**config.mk**
```make
export PLATFORM = ihp-sg13g2
export DESIGN_NAME = des_input_loader
export DESIGN_NICKNAME = d
export VERILOG_FILES = /design/src/rtl/des_input_loader.sv
export SDC_FILE = /design/constraint.sdc
export NUM_CORES = 1
export LEC_CHECK = 0
export ABC_AREA = 0
export BUFFER_PORTS_ARGS = -buffer_cell sg13g2_buf_4
export CAP_MARGIN = 10
export CORE_UTILIZATION = 53
export CTS_CLUSTER_DIAMETER = 100
export DETAILED_ROUTE_END_ITERATION = 8
export PLACE_DENSITY = 0.83
export REMOVE_ABC_BUFFERS = 1
export SLEW_MARGIN = 20
export SYNTH_ARGS = -nofsm -noshare
export SYNTH_HDL_FRONTEND = slang
export SYNTH_SLANG_ARGS = --single-unit
```
**constraint.sdc**
```tcl
create_clock -name clk -period 2.2 [get_ports clk]
set_input_delay 0.11 -clock clk [delete_from_list [all_inputs] [get_ports clk]]
set_output_delay 0.11 -clock clk [all_outputs]
set_load 0.1 [all_outputs]
```
**src/rtl/des_input_loader.sv**
```systemverilog
// -----------------------------------------------------------------------------
// des_input_loader
//
// Avalon-MM bus master that loads plaintext into the 3DES accelerator's
// input SRAM through its CSR window. One start pulse produces, in order:
//   - a write of the word count to the file-size register (reg 41)
//   - for every 64-bit word in memory:
//       read the low half and the high half,
//       write them to the data registers (reg 36 = lo, reg 37 = hi),
//       write the go bit (reg 35 = 1),
//       poll reg 35 until its bit 31 (acknowledge) reads back as 1,
//       clear reg 35 (write 0)
//   - a one-cycle done pulse
// If the acknowledge stays low for POLL_LIMIT polls on one word, the block
// clears reg 35, pulses error and returns to idle without asserting done.
//
// Ports
//   clk, reset_n            clock, asynchronous active-low reset
//   start                   one-cycle command pulse, only looked at in idle
//   src_address             byte address of word 0 (8-byte aligned)
//   word_count              number of 64-bit words to load
//   busy / done / error     status; done and error are one-cycle pulses
//   master_*                Avalon-MM master port
//   dbg_state               current FSM state, for observation only
//
// Avalon handshake: a command (read or write, never both) is presented with
// its address/data and held unchanged while master_waitrequest is high. It
// is accepted on the rising edge where master_waitrequest is low, and the
// FSM moves on so the request drops in the following cycle. A read completes
// on the first master_readdatavalid seen while waiting for that read; valid
// strobes at any other time are ignored. Only one command is ever in flight.
// -----------------------------------------------------------------------------
module des_input_loader #(
  parameter int                        ADDRESSWIDTH = 26,
  parameter int                        DATAWIDTH    = 32,
  parameter logic [ADDRESSWIDTH-1:0]   CSR_BASE     = '0,
  parameter int                        COUNTWIDTH   = 16,
  parameter int                        POLL_LIMIT   = 1024
) (
  input  logic                    clk,
  input  logic                    reset_n,
  input  logic                    start,
  input  logic [ADDRESSWIDTH-1:0] src_address,
  input  logic [COUNTWIDTH-1:0]   word_count,
  output logic                    busy,
  output logic                    done,
  output logic                    error,
  output logic [ADDRESSWIDTH-1:0] master_address,
  output logic [DATAWIDTH-1:0]    master_writedata,
  output logic                    master_write,
  output logic                    master_read,
  input  logic [DATAWIDTH-1:0]    master_readdata,
  input  logic                    master_readdatavalid,
  input  logic                    master_waitrequest,
  output logic [3:0]              dbg_state
);

  // Poll counter must be able to hold POLL_LIMIT itself.
  localparam int PCW = $clog2(POLL_LIMIT + 1);

  // CSR register addresses inside the accelerator window.
  localparam logic [ADDRESSWIDTH-1:0] A_CTRL = CSR_BASE + ADDRESSWIDTH'(35 * 4);
  localparam logic [ADDRESSWIDTH-1:0] A_D0   = CSR_BASE + ADDRESSWIDTH'(36 * 4);
  localparam logic [ADDRESSWIDTH-1:0] A_D1   = CSR_BASE + ADDRESSWIDTH'(37 * 4);
  localparam logic [ADDRESSWIDTH-1:0] A_SIZE = CSR_BASE + ADDRESSWIDTH'(41 * 4);

  typedef enum logic [3:0] {
    S_IDLE      = 4'd0,
    S_WR_SIZE   = 4'd1,
    S_RD_LO     = 4'd2,
    S_WT_LO     = 4'd3,
    S_RD_HI     = 4'd4,
    S_WT_HI     = 4'd5,
    S_WR_D0     = 4'd6,
    S_WR_D1     = 4'd7,
    S_WR_GO     = 4'd8,
    S_POLL_RD   = 4'd9,
    S_POLL_WT   = 4'd10,
    S_WR_CLR    = 4'd11,
    S_NEXT      = 4'd12,
    S_FINISH    = 4'd13,
    S_ABORT_CLR = 4'd14,
    S_ERR       = 4'd15
  } state_t;

  state_t                  state_q, state_d;
  logic [ADDRESSWIDTH-1:0] addr_q, addr_d;
  logic [COUNTWIDTH-1:0]   remaining_q, remaining_d;
  logic [COUNTWIDTH-1:0]   index_q, index_d;
  logic [DATAWIDTH-1:0]    lo_q, lo_d;
  logic [DATAWIDTH-1:0]    hi_q, hi_d;
  logic [PCW-1:0]          poll_q, poll_d;

  // Byte address of the current word's low half; wraps modulo 2^ADDRESSWIDTH.
  logic [ADDRESSWIDTH-1:0] word_addr;
  assign word_addr = addr_q + ADDRESSWIDTH'({index_q, 3'b000});

  logic accepted;
  assign accepted = !master_waitrequest;

  logic ack_bit;
  assign ack_bit = master_readdata[31];

  // ---------------------------------------------------------------------------
  // State and datapath registers
  // ---------------------------------------------------------------------------
  always_ff @(posedge clk or negedge reset_n) begin
    if (!reset_n) begin
      state_q     <= S_IDLE;
      addr_q      <= '0;
      remaining_q <= '0;
      index_q     <= '0;
      lo_q        <= '0;
      hi_q        <= '0;
      poll_q      <= '0;
    end else begin
      state_q     <= state_d;
      addr_q      <= addr_d;
      remaining_q <= remaining_d;
      index_q     <= index_d;
      lo_q        <= lo_d;
      hi_q        <= hi_d;
      poll_q      <= poll_d;
    end
  end

  // ---------------------------------------------------------------------------
  // Next-state logic
  // ---------------------------------------------------------------------------
  always_comb begin
    state_d     = state_q;
    addr_d      = addr_q;
    remaining_d = remaining_q;
    index_d     = index_q;
    lo_d        = lo_q;
    hi_d        = hi_q;
    poll_d      = poll_q;

    case (state_q)
      S_IDLE: begin
        if (start) begin
          addr_d      = src_address;
          remaining_d = word_count;
          index_d     = '0;
          state_d     = S_WR_SIZE;
        end
      end

      S_WR_SIZE: begin
        if (accepted) begin
          state_d = (remaining_q == '0) ? S_FINISH : S_RD_LO;
        end
      end

      S_RD_LO: if (accepted) state_d = S_WT_LO;

      S_WT_LO: begin
        if (master_readdatavalid) begin
          lo_d    = master_readdata;
          state_d = S_RD_HI;
        end
      end

      S_RD_HI: if (accepted) state_d = S_WT_HI;

      S_WT_HI: begin
        if (master_readdatavalid) begin
          hi_d    = master_readdata;
          state_d = S_WR_D0;
        end
      end

      S_WR_D0: if (accepted) state_d = S_WR_D1;

      S_WR_D1: if (accepted) state_d = S_WR_GO;

      S_WR_GO: begin
        if (accepted) begin
          // Every word gets a fresh poll budget.
          poll_d  = '0;
          state_d = S_POLL_RD;
        end
      end

      S_POLL_RD: if (accepted) state_d = S_POLL_WT;

      S_POLL_WT: begin
        if (master_readdatavalid) begin
          if (ack_bit) begin
            state_d = S_WR_CLR;
          end else begin
            poll_d  = poll_q + PCW'(1);
            state_d = (poll_d == PCW'(POLL_LIMIT)) ? S_ABORT_CLR : S_POLL_RD;
          end
        end
      end

      S_WR_CLR: if (accepted) state_d = S_NEXT;

      S_NEXT: begin
        remaining_d = remaining_q - COUNTWIDTH'(1);
        index_d     = index_q + COUNTWIDTH'(1);
        state_d     = (remaining_d != '0) ? S_RD_LO : S_FINISH;
      end

      S_FINISH: state_d = S_IDLE;

      S_ABORT_CLR: if (accepted) state_d = S_ERR;

      S_ERR: state_d = S_IDLE;

      default: state_d = S_IDLE;
    endcase
  end

  // ---------------------------------------------------------------------------
  // Bus command decode. Outputs depend on registered state only, so an
  // asynchronous reset drops any pending request at once.
  // ---------------------------------------------------------------------------
  always_comb begin
    master_read      = 1'b0;
    master_write     = 1'b0;
    master_address   = '0;
    master_writedata = '0;

    case (state_q)
      S_WR_SIZE: begin
        master_write     = 1'b1;
        master_address   = A_SIZE;
        master_writedata = DATAWIDTH'(remaining_q);
      end
      S_RD_LO: begin
        master_read    = 1'b1;
        master_address = word_addr;
      end
      S_RD_HI: begin
        master_read    = 1'b1;
        master_address = word_addr + ADDRESSWIDTH'(4);
      end
      S_WR_D0: begin
        master_write     = 1'b1;
        master_address   = A_D0;
        master_writedata = lo_q;
      end
      S_WR_D1: begin
        master_write     = 1'b1;
        master_address   = A_D1;
        master_writedata = hi_q;
      end
      S_WR_GO: begin
        master_write     = 1'b1;
        master_address   = A_CTRL;
        master_writedata = DATAWIDTH'(1);
      end
      S_POLL_RD: begin
        master_read    = 1'b1;
        master_address = A_CTRL;
      end
      S_WR_CLR, S_ABORT_CLR: begin
        master_write     = 1'b1;
        master_address   = A_CTRL;
        master_writedata = '0;
      end
      default: ;
    endcase
  end

  // busy falls in the same cycle that done or error pulses.
  assign busy      = (state_q != S_IDLE) && (state_q != S_FINISH) && (state_q != S_ERR);
  assign done      = (state_q == S_FINISH);
  assign error     = (state_q == S_ERR);
  assign dbg_state = state_q;

endmodule
```
==> Word level (Yosys, flattened, before mapping) <==
Cells that the tools add are included.
{ "word_totals": {"input_bits": 79, "elab_cells": 92, "output_inout_bits": 67, "regBits": 137} }
{ "op_classes": {"add_sub_neg": 5, "n_eq_ne": 32, "mux": 30, "n_reduce_logical": 18} }
{ "ops": {"columns": ["op", "count"], "rows": [
  ["$pmux W26 S6", 1],
  ["$pmux W32 S4", 1],
  ["$pmux W16 S2", 2],
  ["$mux W4", 15],
  ["$pmux W4 S15", 1],
  ["$mux W11", 3],
  ["$eq A4 B4 Y1 const B", 8],
  ["$mux W16", 2],
  ["$ne A2 B2 Y1 const B", 14],
  ["$add A26 B19 Y26", 1],
  ["$add A26 B3 Y26 const B", 1],
  ["$pmux W11 S2", 1],
  ["$add A16 B1 Y16 const B", 1],
  ["$eq A4 B3 Y1 const B", 4],
  ["$logic_not A16 Y1", 1],
  ["$reduce_bool A16 Y1", 1],
  ["$sub A16 B1 Y16 const B", 1],
  ["$reduce_and A13 Y1", 1],
  ["$add A11 B1 Y11 const B", 1],
  ["$eq A11 B11 Y1 const B", 1],
  ["$eq A4 B2 Y1 const B", 2],
  ["$ne A4 B4 Y1 const B", 2],
  ["$reduce_and A2 Y1", 4],
  ["$mux W3", 2],
  ["11 further kinds", 14]
]} }

==> Depth between registers and ports, before layout <==
Gate-level depths: netlist of run 1.
{ "depth": {"depth_word": 6, "ltp_mapped": 15, "depth_no_buf": 10} }

==> Worst setup path before layout of run 1 <==
No wires, ideal clock.
{ "synth_timing": {"kind": "reg2out", "startpoint": "reg index_q[3]", "endpoint": "out master_address[23]", "path_slack_ns": -1.128, "path_stages_with_launch": 13, "required_time_ns": 2.090, "n_path_buf": 2, "arrival_ns": 3.218, "path_cell_list": "dfrbpq_1 > buf_16 > xor2_1 > nand3_1 > a221oi_1 > buf_4 > o21ai_1 > and3_1 > xnor2_1 > nand4_1 > nor4_2 > mux2_2 > nor4_1"} }
{ "synth_via": {"elab_chain_cells": 3} }
{ "synth_rtl": {"columns": ["element", "line", "text"], "rows": [
  ["from (decl)", "89", "logic [COUNTWIDTH-1:0] index_q, index_d;"],
  ["from (signal assigned)", "120", "index_q <= index_d;"],
  ["$add A26 B19 Y26 *", "96", "assign word_addr = addr_q + ADDRESSWIDTH'({index_q, 3'b000});"],
  ["$add A26 B3 Y26", "238", "master_address = word_addr + ADDRESSWIDTH'(4);"],
  ["$pmux W26 S6 *", "226", "case (state_q)"],
  ["to (decl)", "48", "output logic [ADDRESSWIDTH-1:0] master_address,"]
]} }
Mark *: on every way between the ends. The rest lies on a longest branch, timed or not.

==> Worst setup path in the final report of run 1 <==
{ "layout_timing": {"startpoint": "reg addr_q[4]", "endpoint": "out master_address[21]"} }
{ "layout_via": {"elab_chain_cells": 3} }
{ "layout_rtl": {"columns": ["element", "line", "text"], "rows": [
  ["from (decl)", "87", "logic [ADDRESSWIDTH-1:0] addr_q, addr_d;"],
  ["from (signal assigned)", "118", "addr_q <= addr_d;"],
  ["$add A26 B19 Y26 *", "96", null],
  ["$add A26 B3 Y26", "238", null],
  ["$pmux W26 S6 *", "226", null]
]} }
Marked as above.

==> impl_metrics.py, run 1 <==
metrics = {
    "grt": {
        "antenna_found_initial": 0,
        "gr-usage-metal2_pct": 33.2,
        "metal4_usage_pct": 0.984,
        "grt_util_all_layers_pct": 12.4,
        "grt_max_degree": 17,
        "overflow": 0,
        "grt_busiest_layer": "Metal2",
        "grt_pass1_wl_um": 65800,
        "grtUsagemetal3_pct": 17.2,
        "grt_pass1_vias": 9570,
    },
    "detailed_routing": {
        "vias_per_cell": 6.51,
        "wirelength_um": 42600,
        "drc": 0,
        "vias": 9974,
        "wl_per_cell_um": 27.8,
        "dr.pass1.iters": 5,
        "first_iter_violations": 766,
        "ant_nets": 0,
    },
    "floorplan": {
        "row_count": 46,
        "die_x_um": 213,
        "initial_core_util_pct": 54.3,
        "ios": 146,
        "chipHeight_um": 213,
        "nWellTaps": 0,
        "die-area_mm2": 0.0453,
        "core_mm2": 0.0309,
    },
    "outcome": {
        "violations": "max-fanout violations, negative setup slack",
        "status": "complete, but fails checks",
    },
    "timing": {
        "drv_fanout": 1,
        "finalMaxSlewViolations": 0,
        "timing.final.ws_setup_ns": -0.480,
        "hold_viol": 0,
        "relSlewSlack_pct": 77.5,
        "fin_setup_tns_ns": -5.61,
        "min_period_ns": 2.68,
        "worst_slew_pin_slew_ns": 0.563,
        "rsz0062_at_grt": "true",
        "max_freq_mhz": 373,
        "fin_skew_ns": 0.00935,
        "period_share_pct": 122,
        "setup_violations": 16,
        "whs_ns": 0.0900,
    },
    "worst_setup_path": {
        "reg2reg_from": "remaining_q[1]$_DFFE_PN0P_",
        "cp.buffers_inverters": 5,
        "arrival_ns": 2.57,
        "worstPathRequired_ns": 2.09,
        "r2r_end": "dbg_state[0]$_DFFE_PN0P_",
        "crit_type": "flop to output pin",
        "r2r_slack_ns": 0.27,
        "max_stage_delay_ns": 0.20,
        "worst-path-max-fanout": 5,
        "startpoint": "addr_q[4]$_DFFE_PN0P_",
        "critPathLaunchType": "flop",
        "crit_chain": "a22oi_1, buf_1, o21ai_1, a221oi_1, o21ai_1, a21oi_2, xor2_1, nand4_1, nor4_2, buf_2, buf_8, buf_8, o21ai_1, mux2_1, buf_8",
        "r2r_cells": 10,
        "cp_slowest_cell": "dfrbpq_2",
        "crit_family": "compound AO/OA/AOI/OAI gates",
        "endpoint_kind": "output pin",
    },
    "synthesis": {
        "avgSynthCellArea_um2": 15.0,
        "ys_seq_elements": 137,
        "synthDistinctLibCells": 39,
        "seq_area_frac_synth_pct": 40.0,
        "syn_area_mm2": 0.0168,
        "synth_cells": 1117,
        "ys_warn_count": 1,
    },
    "finish": {
        "final_cell_mix": "202 x buf_1, 131 x o21ai_1, 128 x dfrbpq_1",
        "nNetsFinal": 1605,
        "diodes": 0,
        "fin_cells": 1533,
        "areaGrowthSynthToFinish_pct": 36.0,
        "drive_gt1_share_pct": 17.9,
        "fillers": 1253,
        "layout_commonest_cell": "buf_1",
    },
    "clock_tree": {
        "htree_levels": 5,
        "clockBufferDepth": 3,
        "cts_root_buf": "buf_8",
        "clkLatencyLatePin_ns": 0.37,
        "cts-buffers-inserted": 49,
        "cts_tree": "done",
        "clock-sinks": 137,
        "clkTransAtPathRegs_ns": 0.02,
    },
    "power": {
        "power.density_mw_per_mm2": 693,
        "power_uw": 15800,
        "irDropWorstVdd_mv": 10.2,
        "power_leakage_uw": 0.729,
    },
    "worst_hold_path": {
        "hold_path.class": "input port to flop",
        "hold_path_end": "dbg_state[3]$_DFFE_PN0P_",
        "worstHoldPathCells": 4,
        "hp-start": "master_waitrequest",
    },
    "run": {
        "maxCapViolations": 0,
    },
    "placed_design": {
        "port-buffer-count": 145,
        "pre_cts_ws_ns": -0.0268,
        "dp_hpwl_um": 29400,
        "gp_congestion": 0.560,
        "place_inst": 1352,
    },
}
final cells by class:
cell class	count	area, um2	area share (%)
clock inverters	9	49.0	0.215
flip-flops and latches	137	6730	29.5
clock buffers	49	1500	6.60
multi-input cells	840	8910	39.1
repair buffers	461	5400	23.7
inverters	37	203	0.891
timing repair:
action / in CTS / in global routing
pin swaps: 42 / 36
setup endpoints to repair: 18 / 32
hold buffers: 74 / 0
setup buffers: 57 / 10
resized for setup: 57 / 19
endpoints found under the hold margin: 106 / 0
sequential cells by signal (all words and copies together), names as in the netlist:
register	flops
dbg_state	4
index_q	16
poll_q	11
lo_q	32
hi_q	32
remaining_q	16
addr_q	26
cell families (layout without fill, tap and decap cells):
family          after synthesis  in the layout  synth area share, %
mux                          96             96                 10.4
xor+xnor                     41             41                 3.55
simple gates                438            438                 22.8
flops                       137            137                 40.0
buf+inv                     140            556                 7.43
compound gates              265            265                 15.8
worst max path at each step:
stage	to	slack, ns	cells past startpoint
global placement	master_address[25]	0.02	13
detailed placement	master_address[25]	-0.03	13
floorplan	lo_q[0]$_DFFE_PN0P_	-1.32	3
CTS	master_address[25]	-0.34	15
global route	master_address[24]	-0.66	15
finish	master_address[21]	-0.48	15
cells in the mapped netlist, drive strengths merged:
master    n  area, um2
nand3    39        354
nor4      9        120
nand4    12        131
a22oi    17        184
buf     103       1050
xnor2    25        363
xor2     16        232
nand2b   17        154
nor3     27        259
a221oi   23        334
and4      8        118
or4       2       29.0
or3       3       38.1
and3     12        152
a21o     23        294
inv      37        201
nand2   122        889
o21ai   131       1190
and2     24        218
a21oi    71        650
nor2     90        660
nand3b    8        102
or2      22        205
mux2     96       1740
nor2b    43        390
dfrbpq  137       6710
report_power, final:
part           switching (uW)  internal, uW
clock network             940          2170
logic                    4370          2910
registers                 580          4830
layer usage:
| metal | share of wire (%) | wire (um) |
|---|---|---|
| Metal2 | 53 | 22600 |
| Metal3 | 39 | 16700 |
| Metal4 | 7.7 | 3290 |
| Metal5 | 0.12 | 50 |
worst min-delay path: stages:
cell     delay [ns]
buf_4          0.07
a21oi_1        0.14
o21ai_1        0.06
nand2_1        0.04
stage by stage:
stage / util, % / cell area, um2
global route: 73.8 / 22800
floorplan: - / 15700
global placement: 62.4 / 19300
detailed placement: 62.4 / 19300
CTS: 73.6 / 22700
finish: 73.8 / 22800
Note: power is estimated with default switching activity, not from simulation.
==> run 2: changes to the inputs <==
- GPL_TIMING_DRIVEN: not set -> 0
==> impl_metrics.py, run 2 (synthesis results as in run 1) <==
metrics = {
    "floorplan": {
        "initial_core_util_pct": 54.3,
        "core_mm2": 0.0309,
        "chipHeight_um": 213,
        "row_count": 46,
        "die-area_mm2": 0.0453,
        "nWellTaps": 0,
        "die_x_um": 213,
        "ios": 146,
    },
    "worst_setup_path": {
        "reg2reg_from": "dbg_state[0]$_DFFE_PN0P_",
        "max_stage_delay_ns": 0.23,
        "crit_end": "master_address[23]",
        "endpoint_kind": "output pin",
        "worst-path-max-fanout": 7,
        "cp_slowest_cell": "dfrbpq_1",
        "crit_type": "flop to output pin",
        "crit_chain": "or2_2, a221oi_1, buf_1, a221oi_1, a221oi_1, xor2_1, buf_1, nand3_1, nand3b_1, nor4_2, buf_1, mux2_2, nor4_2, buf_8",
        "r2r_cells": 11,
        "worstPathRequired_ns": 2.09,
        "r2r_end": "addr_q[20]$_DFFE_PN0P_",
        "arrival_ns": 2.71,
        "r2r_slack_ns": 0.15,
        "critPathLaunchType": "flop",
        "startpoint": "addr_q[7]$_DFFE_PN0P_",
    },
    "detailed_routing": {
        "metal3_length_um": 18300,
        "ant_nets": 0,
        "first_iter_violations": 921,
        "routed-wl-metal4_um": 4310,
        "drc": 0,
        "wl_metal2_um": 23700,
        "dr.pass1.iters": 5,
        "vias_per_cell": 6.68,
        "top_layer": "Metal5",
        "wirelength_um": 46300,
        "vias": 10100,
        "wl_per_cell_um": 30.5,
    },
    "finish": {
        "fillers": 1209,
        "final_cell_mix": "165 x buf_1, 131 x o21ai_1, 131 x buf_4",
        "fin_util_pct": 74.2,
        "top_regs": "hi_q: 32 flops, lo_q: 32 flops, addr_q: 26 flops",
        "areaGrowthSynthToFinish_pct": 36.7,
        "design_area_mm2": 0.0229,
        "fin_cells": 1515,
        "drive_gt1_share_pct": 20.9,
        "diodes": 0,
        "layout_commonest_cell": "buf_1",
        "nNetsFinal": 1587,
    },
    "timing": {
        "finalMaxSlewViolations": 0,
        "timing.final.ws_setup_ns": -0.617,
        "setup_violations": 16,
        "min_period_ns": 2.82,
        "fin_skew_ns": 0.0122,
        "drv_fanout": 1,
        "hold_viol": 0,
        "period_share_pct": 128,
        "rsz0062_at_grt": "true",
        "max_freq_mhz": 355,
        "worst_slew_pin_slew_ns": 0.283,
        "relSlewSlack_pct": 88.7,
    },
    "power": {
        "pwr-share-comb_pct": 46.3,
        "p_sw_share_pct": 38.0,
        "power_switching_uw": 6090,
        "power_leakage_uw": 0.735,
        "irDropWorstVdd_mv": 16.1,
        "p_int_uw": 9940,
        "power.density_mw_per_mm2": 699,
        "seqPwrFrac_pct": 34.1,
        "clockPowerShare_pct": 19.6,
    },
    "clock_tree": {
        "cts-buffers-inserted": 49,
        "clkTransAtPathRegs_ns": 0.03,
        "clkLatencyLatePin_ns": 0.37,
        "htree_levels": 5,
        "cts_root_buf": "buf_8",
        "cts_tree": "done",
        "clockBufferDepth": 3,
        "clock-sinks": 137,
    },
    "grt": {
        "grt_pass1_wl_um": 71200,
        "antenna_found_initial": 0,
        "grt_max_degree": 17,
        "overflow": 0,
        "grt_util_all_layers_pct": 13.6,
        "grt_pass1_vias": 9895,
    },
    "run": {
        "maxCapViolations": 0,
    },
    "placed_design": {
        "pre_cts_ws_ns": -0.827,
        "port-buffer-count": 145,
        "place_area_mm2": 0.0187,
        "dp_hpwl_um": 29700,
        "gp_congestion": 0.552,
        "place_inst": 1273,
    },
    "outcome": {
        "status": "complete, but fails checks",
        "violations": "max-fanout violations, negative setup slack",
    },
    "worst_hold_path": {
        "hold_path.class": "input port to flop",
    },
}
run 2: cell types whose count changed in the layout (fill, tap and decap cells not counted), moves of 4 or more:
cell / change
nor2_1: -5
nor3_2: +4
nor3_1: -4
nor2_2: +5
buf_8: +8
buf_1: -37
nand2_2: +5
buf_2: +6
nand2_1: -5
buf_4: +5
run 2: how the worst min path moves through the flow:
stage                        from  depth (start not counted)                  endpoint  slack, ns
2_1_floorplan             reset_n                          0     addr_q[0]$_DFFE_PN0P_       0.21
3_3_place_gp      src_address[14]                          3    addr_q[14]$_DFFE_PN0P_       0.27
3_5_place_dp      src_address[14]                          3    addr_q[14]$_DFFE_PN0P_       0.28
4_1_cts        master_waitrequest                          4  dbg_state[3]$_DFFE_PN0P_       0.07
5_1_grt        master_waitrequest                          4  dbg_state[2]$_DFFE_PN0P_       0.08
6_report       master_waitrequest                          4  dbg_state[3]$_DFFE_PN0P_       0.09
run 2: through the flow:
step	setup TNS (ns)	hold slack, ns	power [uW]
2_1_floorplan	-114.24	0.206	9820
3_3_place_gp	-201.15	0.273	11200
3_5_place_dp	-12.24	0.276	11600
4_1_cts	-6.44	0.0683	15700
5_1_grt	-10.70	0.0826	16700
6_report	-7.42	0.0868	16000
run 2: timing repair:
item / 4_1_cts / 5_1_grt
endpoints found under the hold margin: 106 / 0
setup endpoints to repair: 104 / 87
pin swaps: 54 / 36
hold buffers: 74 / 0
setup buffers: 145 / 29
gates resized for setup: 103 / 40
run 2: power groups by stage:
stage          combinational (uW)  sequential, uW  clock [uW]
4_1_cts                      7170            5360        3130
2_1_floorplan                4270            5550           0
3_3_place_gp                 5540            5680           0
3_5_place_dp                 6240            5340           0
5_1_grt                      7910            5540        3270
6_report                     7430            5460        3140
run 2: final cells by class:
class / count / area, um2 / area share [%]
clock inverter: 9 / 49.0 / 0.214
inverter: 37 / 207 / 0.902
clock buffer: 49 / 1500 / 6.56
timing repair buffer: 443 / 5450 / 23.8
sequential: 137 / 6730 / 29.4
multi-input combinational: 840 / 8990 / 39.2
run 2: layer usage:
| layer | vias up | GRT usage [%] |
|---|---|---|
| Metal5 | - | 0 |
| Metal4 | 6 | 2.15 |
| Metal1 | 4764 | - |
| Metal2 | 4739 | 35.7 |
| Metal3 | 604 | 18.7 |
run 2: critical path, delay by kind of cell (launching register included):
family	cells	cell delay, ns
DFF	1	0.23
muxes	1	0.19
AOI/OAI and AO/OA	3	0.42
buffers and inverters	4	0.51
and+or+nand+nor	5	0.81
xor gates and xnor gates	1	0.19
==> run 3: changes to the inputs <==
--- a/config.mk
+++ b/config.mk
@@ -15,5 +15,4 @@
 export PLACE_DENSITY = 0.83
 export REMOVE_ABC_BUFFERS = 1
-export SLEW_MARGIN = 20
 export SYNTH_ARGS = -nofsm -noshare
 export SYNTH_HDL_FRONTEND = slang
==> constraint.sdc (replaced) <==
create_clock -name clk -period 2.2 [get_ports clk]
set_input_delay 0.33 -clock clk [delete_from_list [all_inputs] [get_ports clk]]
set_output_delay 0.33 -clock clk [all_outputs]
set_load 0.1 [all_outputs]
==> impl_metrics.py, run 3 (synthesis results as in run 1) <==
metrics = {
    "placed_design": {
        "gp_congestion": 0.552,
        "dp_hpwl_um": 29700,
        "port-buffer-count": 145,
    },
    "run": {
        "maxCapViolations": 0,
    },
    "grt": {
        "antenna_found_initial": 0,
        "grt_pass1_wl_um": 65300,
        "grt_max_degree": 17,
        "overflow": 0,
        "grt_util_all_layers_pct": 12.4,
        "grt_pass1_vias": 9322,
    },
    "clock_tree": {
        "htree_levels": 5,
        "cts_root_buf": "buf_8",
        "clkLatencyLatePin_ns": 0.37,
        "clkTransAtPathRegs_ns": 0.03,
        "cts-buffers-inserted": 49,
        "clockBufferDepth": 3,
        "ctsHoldBuffers": 0,
        "cts_tree": "done",
        "clock-sinks": 137,
    },
    "worst_setup_path": {
        "cp_slowest_cell": "dfrbpq_2",
        "cp.buffers_inverters": 8,
        "worstPathRequired_ns": 1.87,
        "critPathLaunchType": "flop",
        "endpoint_kind": "output pin",
        "crit_family": "simple AND/OR/NAND/NOR gates",
        "crit_type": "flop to output pin",
        "max_stage_delay_ns": 0.19,
        "arrival_ns": 2.71,
        "crit_chain": "buf_8, a22oi_1, o21ai_1, buf_1, buf_2, buf_1, nand3_1, nand4_1, buf_2, nor3_2, buf_2, nand3_1, nand3b_1, nor4_2, buf_1, mux2_2, nor4_2, buf_8",
        "worst-path-max-fanout": 6,
    },
    "floorplan": {
        "die_x_um": 213,
        "row_count": 46,
        "ios": 146,
        "core_mm2": 0.0309,
        "chipHeight_um": 213,
        "nWellTaps": 0,
        "die-area_mm2": 0.0453,
        "initial_core_util_pct": 54.3,
    },
    "detailed_routing": {
        "first_iter_violations": 777,
        "routed-wl-metal4_um": 3820,
        "vias": 9644,
        "vias_per_cell": 6.66,
        "top_layer": "Metal5",
        "wl_metal2_um": 21200,
        "wirelength_um": 42600,
        "ant_nets": 0,
        "wl_per_cell_um": 29.5,
        "drc": 0,
        "metal3_length_um": 17500,
        "dr.pass1.iters": 5,
    },
    "timing": {
        "fin_setup_tns_ns": -11.92,
        "finalMaxSlewViolations": 0,
        "rsz0062_at_grt": "true",
        "min_period_ns": 3.04,
        "max_freq_mhz": 328,
        "fin_skew_ns": 0.0121,
        "worst_slew_pin_slew_ns": 0.451,
        "drv_fanout": 1,
        "hold_viol": 0,
        "relSlewSlack_pct": 82.0,
        "setup_violations": 20,
        "period_share_pct": 138,
        "timing.final.ws_setup_ns": -0.844,
    },
    "worst_hold_path": {
        "hold_path.class": "input port to flop",
    },
    "power": {
        "irDropWorstVdd_mv": 18.7,
        "power_leakage_uw": 0.763,
        "power.density_mw_per_mm2": 725,
        "power_uw": 15900,
    },
    "finish": {
        "top_regs": "hi_q: 32 flops, lo_q: 32 flops, addr_q: 26 flops",
        "fillers": 1336,
        "drive_gt1_share_pct": 21.6,
        "final_cell_mix": "173 x buf_1, 134 x buf_4, 131 x o21ai_1",
        "layout_commonest_cell": "buf_1",
        "diodes": 0,
        "nNetsFinal": 1519,
        "areaGrowthSynthToFinish_pct": 30.6,
    },
    "outcome": {
        "status": "complete, but fails checks",
        "violations": "max-fanout violations, negative setup slack",
    },
}
[run 3: metal layers]
| metal | GRT usage [%] | up-vias |
|---|---|---|
| Metal5 | 0.0233 | - |
| Metal4 | 1.82 | 22 |
| Metal3 | 18.0 | 600 |
| Metal2 | 31.5 | 4388 |
| Metal1 | - | 4634 |
[run 3: final timing paths]
path | end | startpoint | slack, ns | cells past startpoint
setup / recovery | master_address[23] | index_q[1]$_DFFE_PN0P_ | -0.84 | 18
hold / removal | addr_q[10]$_DFFE_PN0P_ | src_address[10] | 0.13 | 3
setup reg to reg | remaining_q[13]$_DFFE_PN0P_ | dbg_state[0]$_DFFE_PN0P_ | 0.15 | 13
hold reg to reg | poll_q[9]$_DFFE_PN0P_ | poll_q[9]$_DFFE_PN0P_ | 0.29 | 1
max in group asynchronous | lo_q[25]$_DFFE_PN0P_ | reset_n | 0.64 | 7
min in group asynchronous | remaining_q[15]$_DFFE_PN0P_ | reset_n | 0.52 | 3
[run 3: power by group]
group / internal [uW] / switching [uW] / total, uW
sequential: 4840 / 564 / 5400
combinational: 2950 / 4410 / 7350
clock: 2170 / 958 / 3120
total: 9950 / 5930 / 15900
[run 3: layout make-up]
class / count / area (um2) / share of cell area [%]
Inverter: 37 / 203 / 0.928
Sequential cell: 137 / 6730 / 30.7
Clock inverter: 9 / 49.0 / 0.224
Timing Repair Buffer: 375 / 4430 / 20.2
Multi-Input combinational cell: 840 / 8980 / 41.0
Clock buffer: 49 / 1500 / 6.87
[run 3: worst register-to-register path: cells and delay by family (launching register included)]
| family | cells | stage delay [ns] |
|---|---|---|
| and+or+nand+nor | 3 | 0.39 |
| DFF | 1 | 0.18 |
| buffers and inverters | 8 | 1.06 |
| AOI/OAI and AO/OA | 2 | 0.29 |
[run 3: metrics by stage]
step	utilization (%)	std cells	area, um2	hold WS, ns	worst slack, ns
floorplan	-	1014	15700	0.268	-1.44
global placement	57.7	1159	17800	0.282	-2.36
detailed placement	60.4	1273	18700	0.287	-1.05
CTS	70.5	1453	21800	0.109	-0.700
global route	70.9	1447	21900	0.100	-1.00
finish	70.9	1447	21900	0.126	-0.844
[run 3: timing repair]
action                                  in CTS  in global routing
gates resized for setup                    119                 35
setup buffers                              129                 43
endpoints found under the setup margin     106                 66
pin swaps                                   51                 40
